<file path="src/rtl/hazard_scoreboard_if.sv">
// ID-stage hazard interface: decoded source/destination info in, stall decision and status out.
interface hazard_scoreboard_if #(
    parameter int unsigned CNT_W = 16
);
    logic             id_valid;
    logic [3:0]       id_src1;
    logic [3:0]       id_src2;
    logic             id_two_src;
    logic             id_wb_en;
    logic [3:0]       id_dest;
    logic             id_mem_read;
    logic             forward_en;
    logic             flush;
    logic             sram_ready;
    logic             hazard;
    logic             freeze;
    logic [3:0]       exe_dest;
    logic [CNT_W-1:0] stall_cnt;

    modport master (
        output id_valid, id_src1, id_src2, id_two_src, id_wb_en, id_dest, id_mem_read,
        output forward_en, flush, sram_ready,
        input  hazard, freeze, exe_dest, stall_cnt
    );

    modport slave (
        input  id_valid, id_src1, id_src2, id_two_src, id_wb_en, id_dest, id_mem_read,
        input  forward_en, flush, sram_ready,
        output hazard, freeze, exe_dest, stall_cnt
    );
endinterface

</file>
<file path="src/rtl/hazard_scoreboard.sv">
// Tracks register writes in flight through EXE/MEM/WB and stalls the ID instruction when
// forwarding cannot supply one of its operands.
module hazard_scoreboard #(
    parameter bit          WB_BYPASS = 1'b1,
    parameter int unsigned CNT_W     = 16
) (
    input logic                clk,
    input logic                rst,
    hazard_scoreboard_if.slave bus
);

    typedef struct packed {
        logic       v;
        logic       wb;
        logic [3:0] dest;
        logic       ld;
    } slot_t;

    slot_t            exe_q, mem_q, wb_q, exe_d;
    logic [CNT_W-1:0] cnt_q, cnt_d;
    logic             live, issue, hz;
    logic             exe_stall, mem_stall, wb_stall;

    // With forwarding on, only a load result is still unavailable to the next instruction.
    function automatic logic slot_stall(input slot_t s, input logic [3:0] r1,
                                        input logic [3:0] r2, input logic use2,
                                        input logic fwd);
        logic hit;
        hit = s.v & s.wb & ((s.dest == r1) | (use2 & (s.dest == r2)));
        return hit & (~fwd | s.ld);
    endfunction

    always_comb begin
        live      = bus.id_valid & ~bus.flush;
        exe_stall = slot_stall(exe_q, bus.id_src1, bus.id_src2, bus.id_two_src, bus.forward_en);
        mem_stall = slot_stall(mem_q, bus.id_src1, bus.id_src2, bus.id_two_src, bus.forward_en);
        wb_stall  = slot_stall(wb_q, bus.id_src1, bus.id_src2, bus.id_two_src, bus.forward_en);
        hz        = live & (exe_stall |
                            (~bus.forward_en & (mem_stall | (~WB_BYPASS & wb_stall))));
        issue     = live & ~hz;

        exe_d = '0;
        if (issue) begin
            exe_d = '{v: 1'b1, wb: bus.id_wb_en, dest: bus.id_dest, ld: bus.id_mem_read};
        end

        cnt_d = cnt_q;
        if (hz && (cnt_q != {CNT_W{1'b1}})) begin
            cnt_d = cnt_q + CNT_W'(1);
        end
    end

    // A busy memory stage freezes every slot and the counter together.
    always_ff @(posedge clk) begin
        if (rst) begin
            exe_q <= '0;
            mem_q <= '0;
            wb_q  <= '0;
            cnt_q <= '0;
        end else if (bus.sram_ready) begin
            wb_q  <= mem_q;
            mem_q <= exe_q;
            exe_q <= exe_d;
            cnt_q <= cnt_d;
        end
    end

    assign bus.hazard    = hz;
    assign bus.freeze    = ~bus.sram_ready;
    assign bus.exe_dest  = exe_q.dest;
    assign bus.stall_cnt = cnt_q;

endmodule

</file>
<file path="src/flat_wrapper.sv">
// flat-port wrapper written by rule: the top's interface ports become plain ports
module hazard_scoreboard_flat 
#(
    parameter bit          WB_BYPASS = 1'b1,
    parameter int unsigned CNT_W     = 16
)
  (clk, rst, bus_id_valid, bus_id_src1, bus_id_src2, bus_id_two_src, bus_id_wb_en, bus_id_dest, bus_id_mem_read, bus_forward_en, bus_flush, bus_sram_ready, bus_hazard, bus_freeze, bus_exe_dest, bus_stall_cnt);
  hazard_scoreboard_if #(.CNT_W(CNT_W)) bus_i ();
  input logic clk;
  input logic rst;
  input wire logic [$bits(bus_i.id_valid)-1:0] bus_id_valid;
  input wire logic [$bits(bus_i.id_src1)-1:0] bus_id_src1;
  input wire logic [$bits(bus_i.id_src2)-1:0] bus_id_src2;
  input wire logic [$bits(bus_i.id_two_src)-1:0] bus_id_two_src;
  input wire logic [$bits(bus_i.id_wb_en)-1:0] bus_id_wb_en;
  input wire logic [$bits(bus_i.id_dest)-1:0] bus_id_dest;
  input wire logic [$bits(bus_i.id_mem_read)-1:0] bus_id_mem_read;
  input wire logic [$bits(bus_i.forward_en)-1:0] bus_forward_en;
  input wire logic [$bits(bus_i.flush)-1:0] bus_flush;
  input wire logic [$bits(bus_i.sram_ready)-1:0] bus_sram_ready;
  output wire logic [$bits(bus_i.hazard)-1:0] bus_hazard;
  output wire logic [$bits(bus_i.freeze)-1:0] bus_freeze;
  output wire logic [$bits(bus_i.exe_dest)-1:0] bus_exe_dest;
  output wire logic [$bits(bus_i.stall_cnt)-1:0] bus_stall_cnt;
  assign bus_i.id_valid = bus_id_valid;
  assign bus_i.id_src1 = bus_id_src1;
  assign bus_i.id_src2 = bus_id_src2;
  assign bus_i.id_two_src = bus_id_two_src;
  assign bus_i.id_wb_en = bus_id_wb_en;
  assign bus_i.id_dest = bus_id_dest;
  assign bus_i.id_mem_read = bus_id_mem_read;
  assign bus_i.forward_en = bus_forward_en;
  assign bus_i.flush = bus_flush;
  assign bus_i.sram_ready = bus_sram_ready;
  assign bus_hazard = bus_i.hazard;
  assign bus_freeze = bus_i.freeze;
  assign bus_exe_dest = bus_i.exe_dest;
  assign bus_stall_cnt = bus_i.stall_cnt;
  hazard_scoreboard #(.WB_BYPASS(WB_BYPASS), .CNT_W(CNT_W)) u_core (.clk(clk), .rst(rst), .bus(bus_i));
endmodule
</file>
<file path="config.mk">
export PLATFORM = ihp-sg13g2
export DESIGN_NAME = hazard_scoreboard_flat
export DESIGN_NICKNAME = d
export VERILOG_FILES = /design/src/rtl/hazard_scoreboard_if.sv /design/src/rtl/hazard_scoreboard.sv /design/src/flat_wrapper.sv
export SDC_FILE = /design/constraint.sdc
export NUM_CORES = 1
export LEC_CHECK = 0
export BUFFER_PORTS_ARGS = -buffer_cell sg13g2_buf_2
export CORE_MARGIN = 20
export CORE_UTILIZATION = 54
export DETAILED_ROUTE_END_ITERATION = 10
export GPL_TIMING_DRIVEN = 1
export PLACE_DENSITY = 0.88
export SKIP_LAST_GASP = 1
export SYNTH_ARGS = -nofsm -noshare
export SYNTH_HDL_FRONTEND = slang
export SYNTH_SLANG_ARGS = --single-unit
</file>
<file path="constraint.sdc">
create_clock -name clk -period 1.8 [get_ports clk]
set_clock_uncertainty 0.05 [all_clocks]
set_input_delay 0.54 -clock clk [delete_from_list [all_inputs] [get_ports clk]]
set_output_delay 0.54 -clock clk [all_outputs]
set_load 0.05 [all_outputs]
</file>
After elaboration in Yosys (flattened, before gate mapping)
Index checks and enable logic that the tools add are counted.

word-level totals
  RAM bits = 0
  word-level logic and storage cells = 39
  memories kept = 0
  output and inout bits = 22
  bits in latches = 0
  ROM bits = 0
  register bits = 30

operators by class
  $mul = 0
  $add $sub $neg = 1
  reduce and logical (&&, ||, !) cells = 2
  bitwise gates (word level) = 21
  mux-type cells = 1
  div/mod/pow operators = 0
  shifts and indexed selects = 0
  eq/ne operators = 5
  $lt $le $gt $ge = 0

operators with widths
  operator                                                          count
  16-bit by 1-bit adder with 16-bit output (second input constant)  1
  4-bit equality test                                               4
  16-bit inequality test (second input constant)                    1
  1-bit bitwise AND                                                 12
  7-bit two-way mux                                                 1
  1-bit bitwise OR                                                  5
  1-bit NOT                                                         4
  2-bit AND reduction                                               1
  1-bit logical AND                                                 1

Depth between registers and ports, before layout
Gate-level depths: netlist of the first run.

  depth in word-level cells = 11
  mapped depth = 9

Least setup slack after synthesis of the first run
Ideal clock, no wire load.

  kind = input -> output
  start point = input port bus_id_src1[2]
  end point = output port bus_hazard
  path slack = -0.036 ns
  stages = 5
  path buffers = 0
  arrival = 1.246 ns
  data required time = 1.210 ns
  cell sequence = xor2_1 -> nor4_1 -> a22oi_1 -> nand2_1 -> and2_1

between the ends
  word-level cells in the longest chain between the ends = 7
  elaborated cells on any way between the ends = 11
  those cells by class = eq/ne (2); bitwise (9)

RTL lines
  element              RTL line                 RTL
  start: declaration   flat_wrapper.sv:12       input wire logic [$bits(bus_i.id_src1)-1:0] bus_id_src1;
  4-bit equality test  hazard_scoreboard.sv:29  hit = s.v & s.wb & ((s.dest == r1) | (use2 & (s.dest == r2)));
  1-bit bitwise OR     hazard_scoreboard.sv:29
  1-bit bitwise AND    hazard_scoreboard.sv:29
  1-bit bitwise AND    hazard_scoreboard.sv:30  return hit & (~fwd | s.ld);
  1-bit bitwise AND    hazard_scoreboard.sv:39  (~bus.forward_en & (mem_stall | (~WB_BYPASS & wb_stall))));
  1-bit bitwise OR *   hazard_scoreboard.sv:38  hz = live & (exe_stall |
  1-bit bitwise AND *  hazard_scoreboard.sv:38
  end: declaration     flat_wrapper.sv:21       output wire logic [$bits(bus_i.hazard)-1:0] bus_hazard;

Every way passes the cells marked *; elsewhere a longest branch is shown, timed or not.

Worst setup path after layout of the first run
  start point = input port bus_id_src1[0]
  end point = output port bus_hazard

Same word-level chain as after synthesis.

==> impl_metrics.toml, run 1 <==
[timing]
fanout_violations = 0
slew_headroom_pct = 91.04
slew_viol_final = 0
period_minus_slack_ns = 1.896
finalCritPeriodShare_pct = 105.4
timing.hold.ws_ns = 0.2487
worst_pin_slew_ns = 0.2247
setup_ws_ns = -0.09649
setup_viol = 1
rsz0062_at_grt = "true"
hold_violations = 0
max_freq_mhz = 527.3
finalSetupTns_ns = -0.09649

[finish]
n_antenna_cell = 0
layout.nets = 299
synthToLayoutAreaGrowth_pct = 28.40
final_layout_size_suffix_gt1_share_pct = 22.22

[setup_path]
critPathBufInv = 2
cp-start-kind = "input port"
end_kind = "output port"
cp_top_family = "simple AND/OR/NAND/NOR gates"
critical_path.most_common_cell = "buf_8"
path_class = "in -> out"
slowest_delay_ns = 0.18
path_cells = "buf_8, xor2_1, nor4_2, a22oi_1, nand2_1, and2_2, buf_8"
cp.arrival_ns = 1.31
crit_path_top_delay_cell = "nor4_2"
cp_data_required_time_ns = 1.21
cp_max_fo = 2

[detailed_routing]
wl_metal4_um = 199
first_iter_violations = 113
dr.pass1.iters = 4
wl_per_cell_um = 21.04
vias = 1476
via_per_inst = 5.290
routed_wl_um = 5870
drc = 0
drtAntennaViolNets = 0
route.metal3.wl_um = 2199
wl_metal2_um = 3472

[die]
die_h_um = 115.0
dieArea_mm2 = 0.01323
initial_core_util_pct = 56.55
io_pins = 43
rows = 19
core_area_mm2 = 0.005378
nWellTaps = 0
fp.dieW_um = 115.0

[pwr]
p_leak_nw = 112.3
p_per_area_mw_per_mm2 = 332.5
ir_drop_mv = 8.948

[cts]
cts_tree = "done"
root_buffer = "buf_4"
cts_buffers = 9
cts_sinks = 29
clock_latency_ns = 0.22
clk_pin_slew_ns = 0.04
h-tree-depth = 3
ctsHoldBuffers = 0
cts_buffer_depth = 2

[synth]
ys_seq_elements = 29
syn_inst = 192
yosys.area.top_type_share_pct = 46.72
synth_area_leaders = "dfrbpq_1 (47%), xor2_1 (7.6%), nand2_1 (5.5%), mux2_1 (3.6%), nand3_1 (3.6%)"
synthTopCellsByCount = "dfrbpq_1 (29), nand2_1 (23), inv_1 (17)"
synth_ff_type = "dfrbpq_1"
synthMostInstantiatedCell = "dfrbpq_1"
postSynthAreaPerCell_um2 = 15.84
yosysSeqAreaShare_pct = 46.72
yosysWarnings = 1
synth_top_area_cell = "dfrbpq_1"
yosysUniqueCellTypes = 26
syn_area_mm2 = 0.003041

[placement]
dp_hpwl_um = 4400
place_congestion = 0.5088
io_buffers = 42

[global_route]
grt_pass1_wl_um = 9316
antenna_found_initial = 0
top_usage_layer = "Metal2"
grt_overflow = 0
grt_util_metal4_pct = 0.4831
gr-usage-metal2_pct = 18.25
use_metal3_pct = 9.160
grt_pass1_vias = 1534
grt.total_usage_pct = 6.671
grt_start_max_net_pins = 9

[status]
violations = "setup timing"
status = "finished with violations"

[job]
maxCapViolations = 0

[hold_path]
worstHoldPathType = "reg -> reg"
## final timing paths
check	endpoint	depth (start not counted)	slack, ns	from
setup / recovery	bus_hazard	7	-0.1	bus_id_src1[0]
hold reg to reg	u_core.exe_q[0]	2	0.25	u_core.exe_q[0]
setup reg to reg	u_core.bus.stall_cnt[12]	9	0.19	u_core.mem_q[1]
hold / removal	u_core.exe_q[0]	2	0.25	u_core.exe_q[0]
## worst reg2reg max path, stage by stage (launching register included)
cell and delay [ns]:
dfrbpq_1 0.21, xor2_1 0.13, nor4_2 0.18, a22oi_1 0.14, buf_1 0.11, buf_2 0.08
a221oi_1 0.17, buf_2 0.16, nand4_1 0.12, mux2_1 0.16
## registers in the layout, summed over array words and instances, names as in the netlist
register              count
u_core.bus.exe_dest       4
u_core.bus.stall_cnt     16
u_core.exe_q              3
u_core.mem_q              6
## stage by stage
step                cells  cell area, um^2  total power, mW  setup slack (ns)  utilization (%)
floorplan             220             3246           0.9313          0.003158                -
global placement      263             3612           0.9570           -0.1150            67.17
detailed placement    263             3612           0.9590           -0.1381            67.17
CTS                   278             3868            1.301          -0.02844            71.93
global route          279             3905            1.349           -0.1214            72.60
finish                279             3905            1.298          -0.09649            72.60
## logic make-up after synthesis
family	synth area share, %
DFF	46.72
xor gates and xnor gates	8.115
buffers and inverters	7.220
and+or+nand+nor	22.97
muxes	3.580
other	0.2387
AOI/OAI and AO/OA	11.16
## area by class of cell
class                   instances  area, um^2
inverters                      17       92.53
clock buffers                   9       130.6
fillers                       263        1473
multi-input cells             133        1428
flip-flops and latches         29        1421
repair buffers                 59       606.0
clock inverters                 3       16.33
tie cells                      29       210.5
## timing repair
| item | 4_1_cts | 5_1_grt |
|---|---|---|
| resized for setup | 7 | 4 |
| pin swaps | 5 | 5 |
| endpoints found under the setup margin | 1 | 14 |
| setup buffers | 3 | 4 |
## layer usage
metal   vias to the layer above  part of all wire [%]
Metal1                      807                     -
Metal2                      629                    59
Metal5                        -                     0
Metal4                        0                   3.4
Metal3                       40                    37
## cells in the final DEF (no fill, tap or decap), types with 4 or more instances in the layout
cell type / n
a21o_1: 6
a21oi_1: 10
and2_1: 5
buf_1: 13
buf_2: 41
buf_4: 9
buf_8: 4
dfrbpq_1: 29
inv_1: 20
mux2_1: 6
nand2_1: 23
nand3_1: 12
nand4_1: 4
nor2_1: 11
nor2b_1: 9
o21ai_1: 7
tiehi: 29
xor2_1: 16
## report_power, final
part           internal (mW)  switching (mW)
Sequential             0.878         0.00392
Clock                  0.187           0.150
Combinational         0.0346          0.0446
Note: power is estimated with default switching activity, not from simulation.
==> inputs of run 2 (changes only) <==
--- a/config.mk
+++ b/config.mk
@@ -5,13 +5,16 @@
 export SDC_FILE = /design/constraint.sdc
 export NUM_CORES = 1
 export LEC_CHECK = 0
+export ABC_AREA = 1
 export BUFFER_PORTS_ARGS = -buffer_cell sg13g2_buf_2
+export CAP_MARGIN = 20
 export CORE_MARGIN = 20
 export CORE_UTILIZATION = 54
 export DETAILED_ROUTE_END_ITERATION = 10
 export GPL_TIMING_DRIVEN = 1
 export PLACE_DENSITY = 0.88
 export SKIP_LAST_GASP = 1
+export SLEW_MARGIN = 20
 export SYNTH_ARGS = -nofsm -noshare
 export SYNTH_HDL_FRONTEND = slang
 export SYNTH_SLANG_ARGS = --single-unit
==> run 2 against run 1 <==
Net effect: the flow still finishes with violations (setup timing); synthesized cell count up 9.9%; via count up 13%; sequential share of layout area down 1.9 points; utilization up 3.8 points; cell area grew 5.9%; flip-flop and latch count is the same; combinational power rose by 19%; fmax decreased by 2.2%; wire length up 6.8%; critical path type unchanged.
==> impl_metrics.toml, run 2 <==
[finish]
layout.nets = 337
final_common_cell = "buf_2"
mostFrequentLayoutCells = "buf_2 (38), nand2_1 (31), buf_1 (29), tiehi (29), dfrbpq_1 (26)"
final_layout_size_suffix_gt1_share_pct = 23.34
largest_reg_flops = 16
final-seq-area_mm2 = 0.001426
synthToLayoutAreaGrowth_pct = 34.06
n_antenna_cell = 0
final_core_util_pct = 76.40
nFillCells = 232
multiInputGateArea_mm2 = 0.001452

[synth]
synth_compound_area_share_pct = 12.35
yosysUniqueCellTypes = 23
synth_ff_type = "dfrbpq_1"
synth_top_area_cell = "dfrbpq_1"
synthSimpleGateAreaFrac_pct = 25.53
yosysWarnings = 1
synthMostInstantiatedCell = "nand2_1"
synth_area_leaders = "dfrbpq_1 (46%), xnor2_1 (8.0%), nand2_1 (7.3%), a21oi_1 (6.2%), nand3_1 (5.3%)"
synth.area.mux_share_pct = 0
synth_comb_area_leader = "simple AND/OR/NAND/NOR gates"
syn_inst = 211
yosys.area.top_type_share_pct = 46.06
syn_area_mm2 = 0.003084
synth_xor_area_share_pct = 8.941
ys_seq_elements = 29
yosysSeqAreaShare_pct = 46.06
synthTopCellsByCount = "nand2_1 (31), dfrbpq_1 (29), a21oi_1 (21)"
postSynthAreaPerCell_um2 = 14.62

[detailed_routing]
via_per_inst = 5.240
wl_metal4_um = 175
dr.max_layer_used = "Metal4"
dr.pass1.iters = 4
vias = 1661
route.metal3.wl_um = 2308
first_iter_violations = 67
routed_wl_um = 6272
wl_metal2_um = 3788
wl_per_cell_um = 19.79
drtAntennaViolNets = 0
drc = 0

[global_route]
antenna_found_initial = 0
grt_start_max_net_pins = 9
grt_overflow = 0
grt_pass1_wl_um = 9604
grt_pass1_vias = 1598
grt.total_usage_pct = 6.520

[timing]
max_freq_mhz = 515.7
slew_viol_final = 0
setup_ws_ns = -0.1392
rsz0062_at_grt = "true"
setup_viol = 1
finalCritPeriodShare_pct = 107.7
period_minus_slack_ns = 1.939
hold_violations = 0
worst_pin_slew_ns = 0.1926
fanout_violations = 0
slew_headroom_pct = 92.32

[pwr]
p_leak_nw = 107.0
p_per_area_mw_per_mm2 = 321.9
total_power_mw = 1.331
ir_drop_mv = 4.760

[die]
nWellTaps = 0
rows = 19
initial_core_util_pct = 56.99
die_h_um = 115.6
fp.dieW_um = 115.6
io_pins = 43
core_area_mm2 = 0.005412
dieArea_mm2 = 0.01336

[cts]
clock_latency_ns = 0.22
clk_pin_slew_ns = 0.04
root_buffer = "buf_4"
cts_tree = "done"
cts_buffer_depth = 2
cts_sinks = 29
h-tree-depth = 3
cts_buffers = 9

[hold_path]
worstHoldPathType = "reg -> reg"
hold_path_end = "u_core.mem_q[6]"
hold_start = "u_core.mem_q[6]"
holdPathStages = 2

[setup_path]
r2r_end = "u_core.bus.stall_cnt[6]"
cp_max_fo = 2
cp-start-kind = "input port"
critical_path.most_common_cell = "nand4_1"
rr_worst_depth = 11
end_kind = "output port"
path_class = "in -> out"
path_cells = "buf_2, xnor2_1, nand4_1, o21ai_1, nand4_1, nand2_1, inv_2, nor3_2, buf_8"
cp.arrival_ns = 1.35
critPathBufInv = 3
rr_startpoint = "u_core.bus.stall_cnt[0]"
cp_top_family = "simple AND/OR/NAND/NOR gates"
cp_data_required_time_ns = 1.21
crit_path_top_delay_cell = "nand4_1"
slowest_delay_ns = 0.14
r2r_setup_slack_ns = 0.07

[placement]
dp_hpwl_um = 4731
io_buffers = 42
pre_cts_ws_ns = -0.1691
place_congestion = 0.5136

[job]
maxCapViolations = 0

[status]
violations = "setup timing"
status = "finished with violations"
-- run 2: changes by cell type after synthesis, moves of 8 or more --
| cell | delta |
|---|---|
| xor2_1 | -14 |
| nand2_1 | +8 |
| a21oi_1 | +11 |
| xnor2_1 | +16 |
-- run 2: how the worst max path moves through the flow --
stage / cells past startpoint / slack (ns) / from / end
6_report: 9 / -0.14 / bus_id_src1[0] / bus_hazard
5_1_grt: 9 / -0.22 / bus_id_src1[0] / bus_hazard
4_1_cts: 9 / -0.12 / bus_id_src2[1] / bus_hazard
3_5_place_dp: 9 / -0.17 / bus_id_src2[1] / bus_hazard
3_3_place_gp: 9 / -0.13 / bus_id_src2[1] / bus_hazard
2_1_floorplan: 7 / -0.09 / bus_id_src2[1] / bus_hazard
-- run 2: cell type report --
type / instances / area share [%]
clock buffers: 9 / 3.159
flip-flops and latches: 29 / 34.49
inverters: 21 / 2.896
tie cells: 29 / 5.090
multi-input cells: 150 / 35.10
clock inverters: 3 / 0.3949
repair buffers: 76 / 18.87
-- run 2: cell families after synthesis --
group | Yosys count
other | 1
xor gates and xnor gates | 19
buffers and inverters | 31
DFF | 29
AOI/OAI and AO/OA | 39
and+or+nand+nor | 92
-- run 2: repair_timing --
item | CTS | global route
pin swaps | 5 | 7
endpoints found under the setup margin | 1 | 13
hold buffers | 0 | 0
resized for setup | 10 | 5
setup buffers | 0 | 9
gates cloned | 0 | 0
-- run 2: metrics by stage --
stage          hold WS (ns)  setup TNS [ns]  cells  instance area, um^2
2_1_floorplan        0.2231        -0.08878    239                 3297
3_3_place_gp         0.2382         -0.2685    296                 3776
3_5_place_dp         0.2403         -0.9589    296                 3776
4_1_cts              0.2510         -0.1178    308                 4061
5_1_grt              0.2691         -0.3964    317                 4135
6_report             0.2514         -0.1392    317                 4135
-- run 2: layer usage --
layer	up-vias	track usage (%)
Metal5	-	0
Metal4	0	0
Metal3	46	8.819
Metal2	721	18.56
Metal1	894	-
-- run 2: where the power goes --
group	switching [mW]	internal, mW
Clock	0.161	0.187
Combinational	0.0494	0.0445
Sequential	0.00517	0.884
-- run 2: worst reg2reg max path: stages, from the launching register on --
cell      delay (ns)
dfrbpq_2        0.20
nand2_2         0.07
nor3_2          0.09
nand4_1         0.15
nor3_2          0.16
nand3_1         0.15
nor3_2          0.15
nand3_1         0.21
buf_2           0.17
buf_1           0.08
a21oi_1         0.09
nor2_1          0.06
==> inputs of run 3 (changes only) <==
--- a/config.mk
+++ b/config.mk
@@ -9,10 +9,10 @@
 export BUFFER_PORTS_ARGS = -buffer_cell sg13g2_buf_2
 export CAP_MARGIN = 20
 export CORE_MARGIN = 20
-export CORE_UTILIZATION = 54
+export CORE_UTILIZATION = 50
 export DETAILED_ROUTE_END_ITERATION = 10
 export GPL_TIMING_DRIVEN = 1
-export PLACE_DENSITY = 0.88
+export PLACE_DENSITY = 0.83
 export SKIP_LAST_GASP = 1
 export SLEW_MARGIN = 20
 export SYNTH_ARGS = -nofsm -noshare
==> run 3 against run 2 <==
Net effect: the flow still finishes with violations (setup timing); via count shrank 2.2%; non-clock buffer count down 4; sequential power is essentially flat; utilization fell by 6.5 points; critical path depth unchanged; setup slack lost 0.021 ns; final cell count is 1.3% lower; sequential share of layout area shrank 0.10 points; clock-buffer cell count unchanged; hold slack better by 0.0090 ns.
==> impl_metrics.toml, run 3 (same netlist as run 2, synthesis figures left out) <==
[status]
status = "finished with violations"
violations = "setup timing"

[placement]
io_buffers = 42
dp_hpwl_um = 4884
place_congestion = 0.4926
dp.cells = 295

[die]
io_pins = 43
core_area_mm2 = 0.005915
nWellTaps = 0
fp.dieW_um = 118.5
dieArea_mm2 = 0.01405
die_h_um = 118.5
rows = 20
initial_core_util_pct = 52.15

[timing]
slew_headroom_pct = 93.28
finalCritPeriodShare_pct = 108.9
max_freq_mhz = 510.2
slew_viol_final = 0
setup_viol = 1
rsz0062_at_grt = "true"
worst_pin_slew_ns = 0.1684
setup_ws_ns = -0.1599
fanout_violations = 0
period_minus_slack_ns = 1.960
hold_violations = 0

[job]
maxCapViolations = 0

[global_route]
grt_pass1_vias = 1602
grt.total_usage_pct = 6.237
grt_pass1_wl_um = 9576
grt_overflow = 0
antenna_found_initial = 0
grt_start_max_net_pins = 9

[pwr]
p_per_area_mw_per_mm2 = 320.7
clkPwrFrac_pct = 26.3
switchingPower_mw = 0.2155
p_seq_share_pct = 67.0
p_leak_nw = 137.0
comb_power_share_pct = 6.7
ir_drop_mv = 3.410
total_power_mw = 1.327
switching_share_pct = 16.24
p_int_mw = 1.111

[setup_path]
worstSetupStartpoint = "bus_id_src2[3]"
cp_max_fo = 3
r2r_end = "u_core.bus.stall_cnt[0]"
cp.arrival_ns = 1.37
crit_end = "bus_hazard"
r2r_setup_slack_ns = 0.14
rr_worst_depth = 12
path_class = "in -> out"
end_kind = "output port"
cp-start-kind = "input port"
rr_startpoint = "u_core.bus.stall_cnt[2]"
cp_data_required_time_ns = 1.21

[hold_path]
worstHoldPathType = "reg -> reg"

[cts]
cts_tree = "done"
cts_sinks = 29
clock_latency_ns = 0.22
ctsHoldBuffers = 0
clk_pin_slew_ns = 0.04
root_buffer = "buf_4"
cts_buffer_depth = 2
cts_buffers = 9
h-tree-depth = 3

[detailed_routing]
dr.pass1.iters = 4
route.metal3.wl_um = 2478
wl_per_cell_um = 19.84
first_iter_violations = 45
wl_metal4_um = 217
vias = 1624
via_per_inst = 5.188
wl_metal2_um = 3514
drtAntennaViolNets = 0
routed_wl_um = 6211
drc = 0

[finish]
n_antenna_cell = 0
final_layout_size_suffix_gt1_share_pct = 25.56
layout.nets = 333
synthToLayoutAreaGrowth_pct = 34.12
mostFrequentLayoutCells = "buf_2 (42), tiehi (29), nand2_1 (28), dfrbpq_1 (28), buf_1 (22)"
largest_reg_flops = 16
final_common_cell = "buf_2"
layout.cells.non_filler = 313
run 3: cell types whose count changed in the layout (fill, tap and decap cells not counted), sizes merged:
cell	previous run	this run
buf	85	81
run 3: routing by layer:
| metal | vias to the layer above | global-route usage (%) | share of wire, % |
|---|---|---|---|
| Metal5 | - | 0 | 0 |
| Metal2 | 701 | 16.85 | 57 |
| Metal1 | 889 | - | - |
| Metal4 | 0 | 0 | 3.5 |
| Metal3 | 34 | 9.128 | 40 |
run 3: critical path, stage by stage:
cell,delay (ns)
buf_2,0.08
xnor2_1,0.10
nand3_1,0.11
o21ai_1,0.11
nand4_1,0.13
nand2_2,0.07
inv_2,0.04
nor3_2,0.09
buf_8,0.11
run 3: cell type report:
type | count | area, um^2
Multi-Input combinational cell | 150 | 1470
Fill cell | 288 | 1778
Tie cell | 29 | 210.5
Clock buffer | 9 | 130.6
Timing Repair Buffer | 72 | 763.9
Clock inverter | 3 | 16.33
Inverter | 21 | 123.4
Sequential cell | 29 | 1422
run 3: metrics by stage:
| step | TNS (ns) | utilization (%) | cell area [um^2] | worst slack (ns) | hold WS [ns] |
|---|---|---|---|---|---|
| floorplan | -0.08878 | - | 3297 | -0.08878 | 0.2231 |
| global placement | -0.1490 | 63.83 | 3776 | -0.1315 | 0.2386 |
| detailed placement | -0.9113 | 63.83 | 3776 | -0.2051 | 0.2468 |
| CTS | -1.171 | 68.16 | 4032 | -0.1426 | 0.2581 |
| global route | -0.2309 | 69.94 | 4137 | -0.2184 | 0.2719 |
| finish | -0.1599 | 69.94 | 4137 | -0.1599 | 0.2604 |
run 3: timing repair:
item / CTS / global route
setup endpoints to repair: 1 / 17
pin swaps: 3 / 8
resized for setup: 5 / 16
setup buffers: 6 / 5
run 3: power groups by stage:
| stage | sequential, mW | clock, mW | combinational, mW |
|---|---|---|---|
| after floorplan | 0.897 | 0 | 0.0472 |
| after global placement | 0.898 | 0 | 0.0760 |
| after detailed placement | 0.898 | 0 | 0.0777 |
| after CTS | 0.888 | 0.359 | 0.0835 |
| after global routing | 0.889 | 0.385 | 0.0980 |
| final | 0.889 | 0.349 | 0.0893 |
run 3: worst min path at each step:
| stage | start | endpoint | cells after the start |
|---|---|---|---|
| finish | u_core.mem_q[6] | u_core.mem_q[6] | 2 |
| detailed placement | u_core.exe_q[0] | u_core.exe_q[0] | 2 |
| global placement | u_core.mem_q[6] | u_core.mem_q[6] | 2 |
| CTS | u_core.exe_q[0] | u_core.exe_q[0] | 2 |
| global route | u_core.exe_q[0] | u_core.exe_q[0] | 2 |
| floorplan | u_core.mem_q[5] | u_core.mem_q[5] | 2 |
